## config.mk

```make
export PLATFORM = asap7
export DESIGN_NAME = alu_multicycle
export DESIGN_NICKNAME = d
export VERILOG_FILES = /design/src/rtl/alu_pkg.sv /design/src/rtl/alu_iter_muldiv.sv /design/src/rtl/alu_multicycle.sv
export SDC_FILE = /design/constraint.sdc
export NUM_CORES = 1
export LEC_CHECK = 0
export BUFFER_PORTS_ARGS = -buffer_cell BUFx2_ASAP7_75t_R
export CAP_MARGIN = 10
export CORE_MARGIN = 2.5
export CORE_UTILIZATION = 45
export CORNER = BC
export CTS_BUF_LIST = BUFx4_ASAP7_75t_R BUFx8_ASAP7_75t_R BUFx16f_ASAP7_75t_R
export CTS_CLUSTER_DIAMETER = 15
export DETAILED_ROUTE_END_ITERATION = 7
export SYNTH_ARGS = -nofsm -noshare
export SYNTH_HDL_FRONTEND = slang
export SYNTH_HIERARCHICAL = 1
export SYNTH_MINIMUM_KEEP_SIZE = 0
export SYNTH_SLANG_ARGS = --single-unit
```

## constraint.sdc

```tcl
# times in ps, capacitances in fF
create_clock -name CLK -period 710 [get_ports CLK]
set_clock_uncertainty 20 [all_clocks]
set_input_delay 106.5 -clock CLK [delete_from_list [all_inputs] [get_ports CLK]]
set_output_delay 106.5 -clock CLK [all_outputs]
set_load 2 [all_outputs]
```

## src/rtl/alu_pkg.sv

```systemverilog
// Shared opcode and iterative-FSM definitions for the multi-cycle ALU.
package alu_pkg;

   typedef enum logic [3:0] {
      OP_ADD    = 4'h0,
      OP_SUB    = 4'h1,
      OP_MUL    = 4'h2,
      OP_DIV    = 4'h3,
      OP_AND    = 4'h4,
      OP_OR     = 4'h5,
      OP_NAND   = 4'h6,
      OP_NOR    = 4'h7,
      OP_XOR    = 4'h8,
      OP_XNOR   = 4'h9,
      OP_CMP_EQ = 4'hA,
      OP_CMP_GT = 4'hB,
      OP_CMP_LT = 4'hC,
      OP_SHR    = 4'hD,
      OP_SHL    = 4'hE,
      OP_RSVD   = 4'hF
   } alu_op_e;

   typedef enum logic {
      ST_IDLE = 1'b0,
      ST_ITER = 1'b1
   } iter_state_e;

   // Opcodes handled by the one-bit-per-cycle datapath
   function automatic logic is_iter_op(input logic [3:0] op);
      return (op == OP_MUL) || (op == OP_DIV);
   endfunction

endpackage

```

## src/rtl/alu_iter_muldiv.sv

```systemverilog
// Iterative unsigned shift-add multiplier / restoring divider, one bit per cycle.
module alu_iter_muldiv
   import alu_pkg::*;
#(
   parameter int unsigned DATA_WIDTH = 8
) (
   input  logic                      clk,
   input  logic                      rst_n,
   input  logic                      start,
   input  logic                      is_div,
   input  logic [DATA_WIDTH-1:0]     a,
   input  logic [DATA_WIDTH-1:0]     b,
   output logic                      busy_c,
   output logic                      done_c,
   output logic                      div_zero,
   output logic [2*DATA_WIDTH-1:0]   result_c
);

   localparam int unsigned W     = DATA_WIDTH;
   localparam int unsigned CNT_W = $clog2(DATA_WIDTH + 1);

   iter_state_e          state_q, state_d;
   logic [CNT_W-1:0]     cnt_q, cnt_d;
   logic                 div_q, div_d;
   logic                 dz_q, dz_d;
   logic [W-1:0]         b_q, b_d;
   logic [2*W-1:0]       acc_q, acc_d;

   logic [W:0]           mul_sum;
   logic [W:0]           div_tmp;
   logic [W-1:0]         div_diff;
   logic                 div_ge;

   assign busy_c   = (state_q == ST_ITER);
   assign div_zero = dz_q;

   // acc holds {hi, lo}: MUL {partial product, multiplier}, DIV {remainder, quotient}
   always_comb begin
      mul_sum  = {1'b0, acc_q[2*W-1:W]} + (acc_q[0] ? {1'b0, b_q} : '0);
      div_tmp  = {acc_q[2*W-1:W], acc_q[W-1]};
      div_ge   = (div_tmp >= {1'b0, b_q});
      div_diff = div_tmp[W-1:0] - b_q;
      if (div_q) begin
         result_c = {(div_ge ? div_diff : div_tmp[W-1:0]), acc_q[W-2:0], div_ge};
      end else begin
         result_c = {mul_sum, acc_q[W-1:1]};
      end
   end

   always_comb begin
      state_d = state_q;
      cnt_d   = cnt_q;
      div_d   = div_q;
      dz_d    = dz_q;
      b_d     = b_q;
      acc_d   = acc_q;
      done_c  = 1'b0;
      case (state_q)
         ST_IDLE: begin
            if (start) begin
               state_d = ST_ITER;
               cnt_d   = CNT_W'(W);
               div_d   = is_div;
               dz_d    = is_div && (b == '0);
               b_d     = b;
               acc_d   = {{W{1'b0}}, a};
            end
         end
         ST_ITER: begin
            acc_d = result_c;
            cnt_d = cnt_q - CNT_W'(1);
            if (cnt_q == CNT_W'(1)) begin
               state_d = ST_IDLE;
               done_c  = 1'b1;
            end
         end
         default: state_d = ST_IDLE;
      endcase
   end

   always_ff @(posedge clk or negedge rst_n) begin
      if (!rst_n) begin
         state_q <= ST_IDLE;
         cnt_q   <= '0;
         div_q   <= 1'b0;
         dz_q    <= 1'b0;
         b_q     <= '0;
         acc_q   <= '0;
      end else begin
         state_q <= state_d;
         cnt_q   <= cnt_d;
         div_q   <= div_d;
         dz_q    <= dz_d;
         b_q     <= b_d;
         acc_q   <= acc_d;
      end
   end

endmodule

```

## src/rtl/alu_multicycle.sv

```systemverilog
// Multi-cycle ALU: single-cycle ops computed here, MUL/DIV delegated to the iterative unit.
module alu_multicycle
   import alu_pkg::*;
#(
   parameter int unsigned DATA_WIDTH = 8
) (
   input  logic                      CLK,
   input  logic                      RST,
   input  logic [DATA_WIDTH-1:0]     A,
   input  logic [DATA_WIDTH-1:0]     B,
   input  logic [3:0]                ALU_FUNC,
   input  logic                      ALU_EN,
   output logic [2*DATA_WIDTH-1:0]   ALU_OUT,
   output logic                      ALU_vld_OUT,
   output logic                      ALU_ERR,
   output logic                      BUSY
);

   localparam int unsigned W = DATA_WIDTH;

   logic             accept_c;
   logic             iter_c;
   logic             done_c;
   logic             div_zero;
   logic             busy_c;
   logic [2*W-1:0]   iter_res_c;
   logic [W:0]       sum_c;
   logic [W:0]       diff_c;
   logic [W-1:0]     narrow_c;
   logic [2*W-1:0]   sc_res_c;
   logic             sc_err_c;

   assign accept_c = ALU_EN && !busy_c;
   assign iter_c   = is_iter_op(ALU_FUNC);
   assign BUSY     = busy_c;

   alu_iter_muldiv #(.DATA_WIDTH(W)) u_iter (
      .clk      (CLK),
      .rst_n    (RST),
      .start    (accept_c && iter_c),
      .is_div   (ALU_FUNC == OP_DIV),
      .a        (A),
      .b        (B),
      .busy_c   (busy_c),
      .done_c   (done_c),
      .div_zero (div_zero),
      .result_c (iter_res_c)
   );

   // Single-cycle result; bit W of the difference is the borrow
   always_comb begin
      sum_c    = {1'b0, A} + {1'b0, B};
      diff_c   = {1'b0, A} - {1'b0, B};
      narrow_c = '0;
      sc_err_c = 1'b0;
      case (alu_op_e'(ALU_FUNC))
         OP_AND:    narrow_c = A & B;
         OP_OR:     narrow_c = A | B;
         OP_NAND:   narrow_c = ~(A & B);
         OP_NOR:    narrow_c = ~(A | B);
         OP_XOR:    narrow_c = A ^ B;
         OP_XNOR:   narrow_c = ~(A ^ B);
         OP_CMP_EQ: narrow_c = (A == B) ? W'(1) : '0;
         OP_CMP_GT: narrow_c = (A > B)  ? W'(2) : '0;
         OP_CMP_LT: narrow_c = (A < B)  ? W'(3) : '0;
         OP_SHR:    narrow_c = {1'b0, A[W-1:1]};
         OP_SHL:    narrow_c = {A[W-2:0], 1'b0};
         OP_RSVD:   sc_err_c = 1'b1;
         default:   narrow_c = '0;
      endcase
      case (alu_op_e'(ALU_FUNC))
         OP_ADD:  sc_res_c = {{(W-1){1'b0}}, sum_c};
         OP_SUB:  sc_res_c = {{(W-1){1'b0}}, diff_c};
         default: sc_res_c = {{W{1'b0}}, narrow_c};
      endcase
   end

   always_ff @(posedge CLK or negedge RST) begin
      if (!RST) begin
         ALU_OUT     <= '0;
         ALU_vld_OUT <= 1'b0;
         ALU_ERR     <= 1'b0;
      end else begin
         ALU_vld_OUT <= 1'b0;
         if (done_c) begin
            ALU_OUT     <= iter_res_c;
            ALU_vld_OUT <= 1'b1;
            ALU_ERR     <= div_zero;
         end else if (accept_c && !iter_c) begin
            ALU_OUT     <= sc_res_c;
            ALU_vld_OUT <= 1'b1;
            ALU_ERR     <= sc_err_c;
         end
      end
   end

endmodule

```

==> run summary, run 1 <==
Summed over all nets, wire length on M3 after detailed routing comes to 875 um. Of all cell types, the one taking the most synthesized area is DFFASRHQNx1_ASAP7_75t_R. In this run the post-CTS setup repair buffer count came out at 0.

Detailed routing inserted a total of 5,974 vias. For the M2 wire length, the log shows 776 um. A synthesized cell averages 0.123 um2. Static timing analysis puts the maximum clock frequency at 2.48 GHz.

The effective utilization at floorplan came out at 46.8%. Of the total power, combinational logic draws 70.0%. By area the synthesized netlist is led by DFFASRHQNx1_ASAP7_75t_R 24%, OA21x2_ASAP7_75t_R 6.2%, AO21x1_ASAP7_75t_R 5.9%, XNOR2x2_ASAP7_75t_R 5.8%, AND2x2_ASAP7_75t_R 4.3%. For this run the aggregate overflow at the end of global routing stands at 0. Yosys printed 33 warnings.

The logs give 0 for the number of nets with antenna violations after detailed routing and 47 for the site row count. Counting the buffers created by CTS gives 5. The proportion of netlist area held by the largest area contributor was 24.0%; the switching part of the total power was 43.0%. Clock network power share: 6.0%. Of the total power, registers draw 24.0%.

Cells with a size suffix above 1 make up 38.0% of the layout. The growth of design area from synthesis to finish was 5.79%; the number of failing hold endpoints at the final stage was 0. Post-CTS resize count: 0. The worst-case headroom to the max-slew limit came out at 44.2%.

For the worst-skew pair later-pin latency, the log shows 47 ps. Among all stages on the critical path, the largest delay is contributed by INVx1_ASAP7_75t_R. Of the synthesized area, sequential elements account for 24.0%. The number of library cell types mapped by synthesis was 50; the largest voltage drop on the vdd net was 3.01 mV.

The number of buffers and inverters on the critical path is 2. The logs give 2 for the maximum clock insertion buffer count and 0 for the reported max-cap violation count. The logs give 47.3 nW for the leakage power total and 42 for the boundary pin count. The setup path with the least slack is of type reg2reg. The floorplan step defined a die boundary enclosing 328 um2. The detailed-route wire length per cell works out to 2.45 um. Setup repair after global routing left no endpoint under its margin. The critical path required time was 724 ps; the largest driver fanout on the critical path was 21.

The die height is 18.1 um. The clock net in this run drives a total of 49 sinks. The region available for standard cell placement spans 165 um2. The net count reported at finish is 711. The largest single stage delay on the critical path is 80 ps. The time the worst path needs with I/O delays and setup works out to 404 ps. The library cell used most frequently in the layout, excluding fill and tap cells, is INVx1_ASAP7_75t_R. The run gives 5,271 as the number of global-route vias before repair. In the layout the commonest cells are 76 x INVx1_ASAP7_75t_R, 52 x AO21x1_ASAP7_75t_R, 49 x DFFASRHQNx1_ASAP7_75t_R, 49 x TIEHIx1_ASAP7_75t_R, 47 x OA21x2_ASAP7_75t_R.

The run gives 0.580 as the global placement routability congestion. The final layout contains routed wiring with a total length of 1.90 mm. The count of input and output buffers works out to 41.

The critical path arrival was 418 ps; the global router's overall resource usage was 6.93%. The cell sitting at the root of the clock tree is a BUFx4_ASAP7_75t_R. The H-tree level count came out at 2. The worst setup path is captured at a register.

Entering global routing, the biggest net connects 50 pins. Hold repair after CTS inserted 0 buffers. The number of synthesized register bits was 49; the cell area after technology mapping was 77.3 um2. For the sum of negative setup slack, the log shows 0 ps. Number of violations reported at the end of detailed-routing iteration 0: 146. The count of final max-slew check failures was 0; the transition time of the tightest slew-check pin was 178 ps. Setup violations remaining at the end of the flow were counted as 0. After clock tree synthesis, the clock-pin slew on the worst setup and hold paths is 23 ps. The flip-flop cell with the highest count after synthesis is DFFASRHQNx1_ASAP7_75t_R. In this run the power spent charging and discharging nets is 433 uW. The highest layer used for signal routing was M5. Total power for the finished layout comes to 1.01 mW.

TritonCTS built the clock tree. The fraction of registers with async set/reset works out to 100%. Sum of M4 wire segment lengths after detailed routing: 219 um. In this run the horizontal extent of the chip is 18.1 um. The cell family contributing the most delay on the critical path is buffers and inverters. Type of the tightest min-delay check: reg2reg.

Power spread over the standard cell area amounts to 12,300 mW/mm2. The logs give 2.90 mm for the first-pass GRT wire length and 0 for the residual DRC count. STA classifies the critical path startpoint as a register. The critical path goes through INVx1, AND5x1, INVx1, OA211x2, OA211x2, AOI211x1, AO21x1. The number of antenna diodes in the final layout is 0. Once detailed placement completed, the half-perimeter wirelength came to 1.46 mm.

Number of iterations in the first detailed-routing pass: 4. The vias per cell came out at 7.71. The share of the clock period used by the worst path after layout is 56.9%, and the smallest hold slack is 19.2 ps.

Internal power comes to 575 uW. The flow ran to the end, and the final reports show no timing, DRC or antenna violations. After technology mapping, the gate count stands at 629. Cells fill 49.5% of the core in the end.
-- power groups by stage --
stage                     logic, mW  clock network (mW)  registers [mW]
after floorplan               0.685                   0           0.201
after global placement        0.701                   0           0.245
after global routing          0.736              0.0630           0.247
after detailed placement      0.706                   0           0.246
final                         0.706              0.0600           0.242
after CTS                     0.707              0.0596           0.242
-- worst reg2reg max path: stages (launching register included) --
cell and delay [ps]:
DFFASRHQNx1_ASAP7_75t_R 45, INVx1_ASAP7_75t_R 35, AND5x1_ASAP7_75t_R 80, INVx1_ASAP7_75t_R 95, OA211x2_ASAP7_75t_R 60, OA211x2_ASAP7_75t_R 29
AOI211x1_ASAP7_75t_R 11, AO21x1_ASAP7_75t_R 15
-- kinds of logic after synthesis --
family	count (synthesis)	synth area share [%]
compound gates	205	30.3
simple gates	172	20.8
buf+inv	132	10.6
flops	49	24.0
xor+xnor	41	8.59
fa+ha+maj	28	5.51
other cells	2	0.113
-- stage by stage --
| step | std cells | setup WS, ps | area (um2) |
|---|---|---|---|
| 2_1_floorplan | 676 | 371 | 79.3 |
| 3_3_place_gp | 767 | 310 | 81.0 |
| 3_5_place_dp | 767 | 304 | 81.0 |
| 4_1_cts | 775 | 313 | 81.7 |
| 5_1_grt | 775 | 293 | 81.7 |
| 6_report | 775 | 306 | 81.7 |
-- Yosys cell counts, drive strengths merged (3+ instances only) --
master     number
AO221           9
AO22            6
BUF            45
OR4             9
OAI21          15
AND4            6
AND3           24
FA              8
OR2            12
AO21           55
DFFASRHQN      49
NAND2          36
NOR2           20
OA211          23
XNOR2          32
AOI22           3
AND2           43
OA21           47
AO32           16
AND5            6
MAJ            20
INV            87
AOI21          10
XOR2            9
AOI211         10
OR3            13
-- layer usage --
metal	up-vias	global-route usage (%)
M3	385	12.9
M4	20	2.20
M5	0	1.29
M6	0	0
M2	3362	17.3
M1	2207	-
M7	-	0
-- state kept, by name, indices dropped and copies added (netlist names) --
signal	count
ALU_OUT	16
u_iter/acc_q	16
u_iter/b_q	8
u_iter/cnt_q	4
ALU_ERR	1
ALU_vld_OUT	1
u_iter/busy_c	1
u_iter/div_q	1
u_iter/div_zero	1
-- path summary, 6_finish.rpt --
kind                                   end  cells after the start  slack, ps             from
setup / recovery                ALU_OUT[5]                      7        306    u_iter/busy_c
hold / removal             u_iter/div_zero                      1         19  u_iter/div_zero
setup reg to reg                ALU_OUT[5]                      7        306    u_iter/busy_c
hold reg to reg            u_iter/div_zero                      1         19  u_iter/div_zero
max in group asynchronous  u_iter/acc_q[9]                      1        564              RST
min in group asynchronous       ALU_OUT[3]                      1         65              RST
-- layout make-up --
cell class                      count  area (um2)
Fill cell                         892        83.4
Multi-Input combinational cell    446        50.4
Tap cell                           94        2.74
Sequential cell                    49        18.6
Clock buffer                        6       0.612
Clock inverter                      2       0.160
Timing Repair Buffer               42        3.08
Inverter                           87        4.05
Tie cell                           49        2.14
(Power assumes the default switching activity.)
==> inputs of run 2 (changes only) <==
--- a/config.mk
+++ b/config.mk
@@ -13,6 +13,7 @@
 export CTS_BUF_LIST = BUFx4_ASAP7_75t_R BUFx8_ASAP7_75t_R BUFx16f_ASAP7_75t_R
 export CTS_CLUSTER_DIAMETER = 15
 export DETAILED_ROUTE_END_ITERATION = 7
+export PLACE_DENSITY = 0.67
 export SYNTH_ARGS = -nofsm -noshare
 export SYNTH_HDL_FRONTEND = slang
 export SYNTH_HIERARCHICAL = 1
==> constraint.sdc (replaced) <==
# times in ps, capacitances in fF
create_clock -name CLK -period 370 [get_ports CLK]
set_clock_uncertainty 20 [all_clocks]
set_input_delay 55.5 -clock CLK [delete_from_list [all_inputs] [get_ports CLK]]
set_output_delay 55.5 -clock CLK [all_outputs]
set_load 2 [all_outputs]
==> run 2 against run 1 <==
Non-clock buffer count rose by 9. Die area did not move. Via count rose by 0.45%. Critical endpoint is now ALU_OUT[15]. Count of clock-buffer cells in the layout fell by 1. Worst setup slack got worse by 260 ps. Global-route usage fell by 0.36 points. Largest power group unchanged.
==> run summary, run 2 (synthesis gave the netlist of run 1 again) <==
The startpoint of the lowest-slack register-to-register path is u_iter/b_q[1] (was u_iter/busy_c). The type of origin of the critical path is a register (unchanged). The run gives 48.2 nW (was 47.3 nW) as the leakage power total. The final wirelength is 1.82 mm (was 1.90 mm), and the largest voltage drop on the vdd net is 6.40 mV (was 3.01 mV). The sum of negative setup slack was 0 ps (unchanged); the maximum clock insertion buffer count was 2 (unchanged). Count of input and output buffers: 41 (unchanged).

Setup slack of the critical path after layout: 51.0 ps (was 306 ps). The boundary pin count was 42 (unchanged); the core region area was 165 um2 (unchanged). The time the worst path needs with I/O delays and setup is 319 ps (was 404 ps), and the die area is 328 um2 (unchanged). The detailed-route wire length per cell came out at 2.33 um (was 2.45 um). Most frequent cells in the layout: 76 x INVx1_ASAP7_75t_R, 52 x AO21x1_ASAP7_75t_R, 49 x DFFASRHQNx1_ASAP7_75t_R, 49 x TIEHIx1_ASAP7_75t_R, 47 x OA21x2_ASAP7_75t_R (unchanged).

The worst setup path startpoint is u_iter/b_q[1] (was u_iter/busy_c). The tools report the root buffer cell as BUFx4_ASAP7_75t_R (unchanged). The number of violations reported at the end of detailed-routing iteration 0 was 132 (was 146); the total congestion overflow was 0 (unchanged). The reported max-cap violation count is 0 (unchanged), and the fraction of layout instances using a drive strength above 1 is 38.8% (was 38.0%). The number of global-route vias before repair came out at 5,336 (was 5,271). For the overall via count from detail_route, the log shows 6,001 (was 5,974). The tools report the number of sinks driven by the clock tree as 49 (unchanged). TritonCTS built the clock tree. The tools report the post-placement worst setup slack as 45.4 ps (was 304 ps). The transition time of the tightest slew-check pin was 181 ps (was 178 ps). The global router's overall resource usage came out at 6.57% (was 6.93%). Setup repair after global routing left no endpoint under its margin. The logs give 2 (unchanged) for the H-tree level count and 382 ps (was 724 ps) for the critical path required time. Endpoint of the worst register-to-register path: ALU_OUT[15] (was ALU_OUT[5]).

For the largest net degree at the start of global routing, the log shows 50 (unchanged). The growth of design area from synthesis to finish is 6.79% (was 5.79%). Share of the clock period used by the worst path after layout: 86.2% (was 56.9%). The die height was 18.1 um (unchanged); the number of iterations in the first detailed-routing pass was 4 (unchanged). Power per standard cell area: 23,400 mW/mm2 (was 12,300 mW/mm2).

The number of nets with antenna violations after detailed routing was 0 (unchanged). The hold buffer count at CTS came out at 0 (unchanged). The type of the tightest min-delay check is in2async (was reg2reg). The run finished with clean final reports. For the number of failing setup endpoints in the final timing report, the log shows 0 (unchanged). The smallest hold slack was 14.3 ps (was 19.2 ps).

Registers with the most flip-flops: ALU_OUT x16, u_iter/acc_q x16, u_iter/b_q x8 (unchanged). The die extent in x is 18.1 um (unchanged), and the worst reg-to-reg path cell count is 11 (was 7). The leading cell type in the layout, fill and taps excluded is INVx1_ASAP7_75t_R (unchanged). The first-pass GRT wire length was 2.82 mm (was 2.90 mm). The clock-pin slew reported for the worst setup and hold paths after clock tree synthesis is 22 ps (was 23 ps), and the top achievable clock speed is 3.13 GHz (was 2.48 GHz). The effective utilization at floorplan was 46.8% (unchanged). The vias per cell was 7.65 (was 7.71); the critical path arrival was 331 ps (was 418 ps). The post-CTS resize count was 0 (unchanged). The tools report the number of setup buffers added after CTS as 0 (unchanged). The tools report the antenna diode count as 0 (unchanged). The logs give 5 (unchanged) for the number of buffers created by CTS and 0 (unchanged) for the residual DRC count. The kind of critical path was reg2reg (unchanged).

The site row count was 47 (unchanged). The run gives 43.5% (was 44.2%) as the worst-case headroom to the max-slew limit. The total half-perimeter wirelength after legalization and detailed placement came out at 1.42 mm (was 1.46 mm). The tools report the net count reported at finish as 720 (was 711).

The run gives 0.554 (was 0.580) as the global placement routability congestion. The largest driver fanout on the critical path is 6 (was 21). Worst-skew pair later-pin latency: 46 ps (was 47 ps). The count of final max-slew check failures was 0 (unchanged); the reg-to-reg setup timing slack was 51 ps (was 306 ps). The number of failing hold endpoints at the final stage was 0 (unchanged). The sort of element at the end of the critical path is a register (unchanged).
run 2: changes by cell type in the layout (fill, tap and decap cells not counted):
cell and change:
INVx4_ASAP7_75t_R +1, BUFx3_ASAP7_75t_R +9, BUFx4_ASAP7_75t_R -1
run 2: where the power goes:
group	total (mW)	internal [mW]	switching [mW]
combinational	1.39	0.748	0.642
sequential	0.434	0.321	0.113
clock	0.109	0.0377	0.0716
run 2: per-layer routing:
layer / part of all wire, % / wire length, um / GRT usage (%)
M2: 38 / 690 / 15.4
M7: 0 / 0 / 0
M3: 48 / 884 / 13.1
M5: 2.2 / 41 / 1.46
M6: 0 / 0 / 0
M4: 11 / 208 / 1.84
run 2: final cells by class:
cell class	instances	area (um2)
Fill cell	902	82.6
Inverter	87	4.05
Clock inverter	3	0.248
Clock buffer	5	0.510
Tap cell	94	2.74
Timing Repair Buffer	51	3.86
Sequential cell	49	18.6
Multi-Input combinational cell	446	50.4
Tie cell	49	2.14
run 2: worst max path at each step:
stage             endpoint  slack [ps]  depth (start not counted)
3_3_place_gp    ALU_OUT[4]          50                         12
3_5_place_dp    ALU_OUT[4]          45                         12
2_1_floorplan  ALU_OUT[15]          38                         14
6_report       ALU_OUT[15]          51                         11
5_1_grt         ALU_OUT[8]          42                         10
4_1_cts         ALU_OUT[8]          51                          9
run 2: critical path, cell delays in order (launching register included):
cell,delay [ps]
DFFASRHQNx1_ASAP7_75t_R,69
NOR2x1_ASAP7_75t_R,21
FAx1_ASAP7_75t_R,32
OAI22x1_ASAP7_75t_R,14
AO22x1_ASAP7_75t_R,21
AND5x1_ASAP7_75t_R,32
AOI21x1_ASAP7_75t_R,11
MAJx2_ASAP7_75t_R,23
MAJx2_ASAP7_75t_R,20
NAND2x1_ASAP7_75t_R,11
AND2x2_ASAP7_75t_R,17
OA21x2_ASAP7_75t_R,14
run 2: through the flow:
| stage | power [mW] | cell area [um2] | instances | util [%] |
|---|---|---|---|---|
| floorplan | 1.70 | 79.3 | 676 | - |
| global placement | 1.81 | 81.8 | 776 | 49.5 |
| global route | 2.00 | 82.5 | 784 | 50.0 |
| detailed placement | 1.83 | 81.8 | 776 | 49.5 |
| CTS | 1.93 | 82.5 | 784 | 50.0 |
| finish | 1.93 | 82.5 | 784 | 50.0 |
==> inputs of run 3 (changes only) <==
--- a/config.mk
+++ b/config.mk
@@ -13,7 +13,6 @@
 export CTS_BUF_LIST = BUFx4_ASAP7_75t_R BUFx8_ASAP7_75t_R BUFx16f_ASAP7_75t_R
 export CTS_CLUSTER_DIAMETER = 15
 export DETAILED_ROUTE_END_ITERATION = 7
-export PLACE_DENSITY = 0.67
 export SYNTH_ARGS = -nofsm -noshare
 export SYNTH_HDL_FRONTEND = slang
 export SYNTH_HIERARCHICAL = 1
==> constraint.sdc (replaced) <==
# times in ps, capacitances in fF
create_clock -name CLK -period 317 [get_ports CLK]
set_clock_uncertainty 20 [all_clocks]
set_input_delay 47.55 -clock CLK [delete_from_list [all_inputs] [get_ports CLK]]
set_output_delay 47.55 -clock CLK [all_outputs]
set_load 2 [all_outputs]
==> run 3 against run 2 <==
First-iteration DRC count is 70% higher. Wire length is 5.3% higher. Die area stayed put. Combinational power is 23% higher. Sequential cell count stayed put. Worst setup slack worse by 40 ps. Cell count is 2.7% higher. Clock power is 22% higher. Count of clock-buffer cells in the layout is 1 higher. Register-to-register slack worse by 40 ps. Critical path depth is 1 higher. Critical path type unchanged. Largest power group unchanged. Highest routed layer unchanged.
==> run summary, run 3 (synthesis gave the netlist of run 1 again) <==
The run finished with clean final reports. The cell count after placement was 797 (was 776); the critical path required time was 331 ps (was 382 ps). The number of global-route vias before repair was 5,462 (was 5,336). The share of the clock period used by the worst path after layout works out to 96.6% (was 86.2%). The startpoint of the lowest-slack register-to-register path is u_iter/b_q[0] (was u_iter/b_q[1]).

The reported max-cap violation count came out at 0 (unchanged). The reg-to-reg setup timing slack is 11 ps (was 51 ps). For the number of failing setup endpoints in the final timing report, the log shows 0 (unchanged). The time the worst path needs with I/O delays and setup was 306 ps (was 319 ps).

The transition time of the tightest slew-check pin is 177 ps (was 181 ps), and the H-tree level count is 2 (unchanged). The growth of design area from synthesis to finish was 9.29% (was 6.79%); the non-filler instance count after layout was 805 (was 784). The run gives 49 (unchanged) as the number of sinks driven by the clock tree.

The busiest metal layer after global routing is M2 (unchanged). The maximum clock insertion buffer count was 2 (unchanged). The boundary pin count is 42 (unchanged), and the number of iterations in the first detailed-routing pass is 4 (unchanged). Kind of critical path: reg2reg (unchanged).

Worst setup path startpoint: u_iter/b_q[0] (was u_iter/b_q[1]). The type of origin of the critical path is a register (unchanged). The critical path's largest stage delay is 51 ps (was 69 ps), and the sum of negative setup slack is 0 ps (unchanged). The antenna diode count came out at 0 (unchanged).

The top achievable clock speed is 3.26 GHz (was 3.13 GHz), and the largest voltage drop on the vdd net is 7.34 mV (was 6.40 mV). The number of nets with antenna violations after detailed routing is 0 (unchanged), and the largest driver fanout on the critical path is 3 (was 6). The leading cell type in the layout, fill and taps excluded was INVx1_ASAP7_75t_R (unchanged). The cell at the slowest stage of the critical path was DFFASRHQNx1_ASAP7_75t_R (unchanged). The site row count is 47 (unchanged). The fraction of layout instances using a drive strength above 1 is 40.6% (was 38.8%), and the smallest hold slack is 7.69 ps (was 14.3 ps).

Type of the tightest min-delay check: in2async (unchanged). Die extent in x: 18.1 um (unchanged). The die height is 18.1 um (unchanged).

The critical path arrival came out at 321 ps (was 331 ps). The worst-skew pair later-pin latency was 46 ps (about the same). The global placement routability congestion is 0.572 (was 0.554), and the count of input and output buffers is 41 (unchanged). The cell occurring most often along the worst timing path was MAJx2_ASAP7_75t_R (unchanged). The run gives 224 (was 132) as the number of violations reported at the end of detailed-routing iteration 0.

The vias per cell is 7.65 (about the same). The hold buffer count at CTS is 0 (unchanged). The logs give 1.92 mm (was 1.82 mm) for the final wirelength and 165 um2 (unchanged) for the core region area. The clock-pin slew reported for the worst setup and hold paths after clock tree synthesis was 22 ps (about the same). Most frequent cells in the layout: 76 x INVx1_ASAP7_75t_R, 52 x AO21x1_ASAP7_75t_R, 49 x DFFASRHQNx1_ASAP7_75t_R, 49 x TIEHIx1_ASAP7_75t_R, 47 x OA21x2_ASAP7_75t_R (unchanged). For the leakage power total, the log shows 49.9 nW (was 48.2 nW).

Net count reported at finish: 741 (was 720). The worst-case headroom to the max-slew limit was 44.8% (was 43.5%); the post-CTS resize count was 0 (unchanged). The global router's overall resource usage was 6.98% (was 6.57%). The sort of element at the end of the critical path was a register (unchanged). For the die area, the log shows 328 um2 (unchanged). Registers with the most flip-flops: ALU_OUT x16, u_iter/acc_q x16, u_iter/b_q x8 (unchanged). The first-pass GRT wire length is 2.96 mm (was 2.82 mm), and the number of buffers created by CTS is 5 (unchanged). The number of failing hold endpoints at the final stage was 0 (unchanged); the residual DRC count was 0 (unchanged). The area of placed instances was 83.6 um2 (was 81.8 um2); the count of final max-slew check failures was 0 (unchanged). Effective utilization at floorplan: 46.8% (unchanged). The root buffer cell is BUFx4_ASAP7_75t_R (unchanged). Total congestion overflow: 0 (unchanged). The power per standard cell area came out at 27,300 mW/mm2 (was 23,400 mW/mm2).

TritonCTS built the clock tree. The largest net degree at the start of global routing was 50 (unchanged). The overall via count from detail_route was 6,162 (was 6,001); the total half-perimeter wirelength after legalization and detailed placement was 1.49 mm (was 1.42 mm). Cell breakdown of the critical path: OR3x1, INVx1, FAx1, OAI22x1, AO22x1, AND5x1, AOI21x1, MAJx2, MAJx2, NAND2x1, AND2x2, OA21x2 (was NOR2x1, FAx1, OAI22x1, AO22x1, AND5x1, AOI21x1, MAJx2, MAJx2, NAND2x1, AND2x2, OA21x2). The run gives 51.1% (was 50.0%) as the final core utilization.

The M4 layer usage reported by global route is 2.70% (was 1.84%), and the detailed-route wire length per cell is 2.39 um (was 2.33 um). The tools report the M2 usage as 16.6% (was 15.4%). Final cell area excluding filler cells: 84.4 um2 (was 82.5 um2). Setup repair after global routing left no endpoint under its margin.

The tools report the number of setup buffers added after CTS as 0 (unchanged). M3 track demand over resource in global routing: 13.4% (was 13.1%).
## run 3: cell types whose count changed in the layout (fill, tap and decap cells not counted)
cell	previous run	this run
INVx2_ASAP7_75t_R	9	8
BUFx3_ASAP7_75t_R	10	30
INVx3_ASAP7_75t_R	1	2
BUFx6f_ASAP7_75t_R	0	1
BUFx4_ASAP7_75t_R	5	6
INVx4_ASAP7_75t_R	2	1
## run 3: worst max-delay path, delay by kind of cell, from the launching register on
family                   cells  cell delay, ps
AO/OA/AOI/OAI                4              56
buffers and inverters        1              11
AND/OR/NAND/NOR              4              85
adder cells (fa/ha/maj)      3              71
flip-flops                   1              51
## run 3: cell type report
cell class	instances	area, um2
Multi-Input combinational cell	446	50.4
Timing Repair Buffer	72	5.76
Sequential cell	49	18.6
Inverter	87	4.05
Clock inverter	2	0.175
Fill cell	919	80.7
Tap cell	94	2.74
Tie cell	49	2.14
Clock buffer	6	0.612
## run 3: power breakdown
part	switching, mW	internal (mW)	leakage, nW	total, mW
registers	0.0965	0.374	5.62	0.471
clock network	0.0831	0.0500	0.587	0.133
logic	0.796	0.909	43.7	1.71
total	0.976	1.33	49.9	2.31
## run 3: per-stage QoR
| step | power, mW | worst slack, ps |
|---|---|---|
| 3_5_place_dp | 2.18 | 12.6 |
| 4_1_cts | 2.31 | 10.9 |
| 2_1_floorplan | 1.99 | 0.440 |
| 6_report | 2.31 | 10.6 |
| 5_1_grt | 2.39 | 4.49 |
| 3_3_place_gp | 2.17 | 15.4 |
## run 3: routing by layer
layer  vias up  wire (um)
M1        2267          -
M2        3466        772
M3         394        892
M4          35        220
M5           0         35
M6           0          0
M7           -          0
## run 3: path summary, 6_finish.rpt
kind,endpoint,cells past startpoint
worst max register to register,ALU_OUT[15],12
min in group CLK,u_iter/div_zero,3
max in group asynchronous,u_iter/b_q[4],1
worst min register to register,u_iter/div_zero,1
worst min-delay path,ALU_OUT[6],1
worst max-delay path,ALU_OUT[15],12
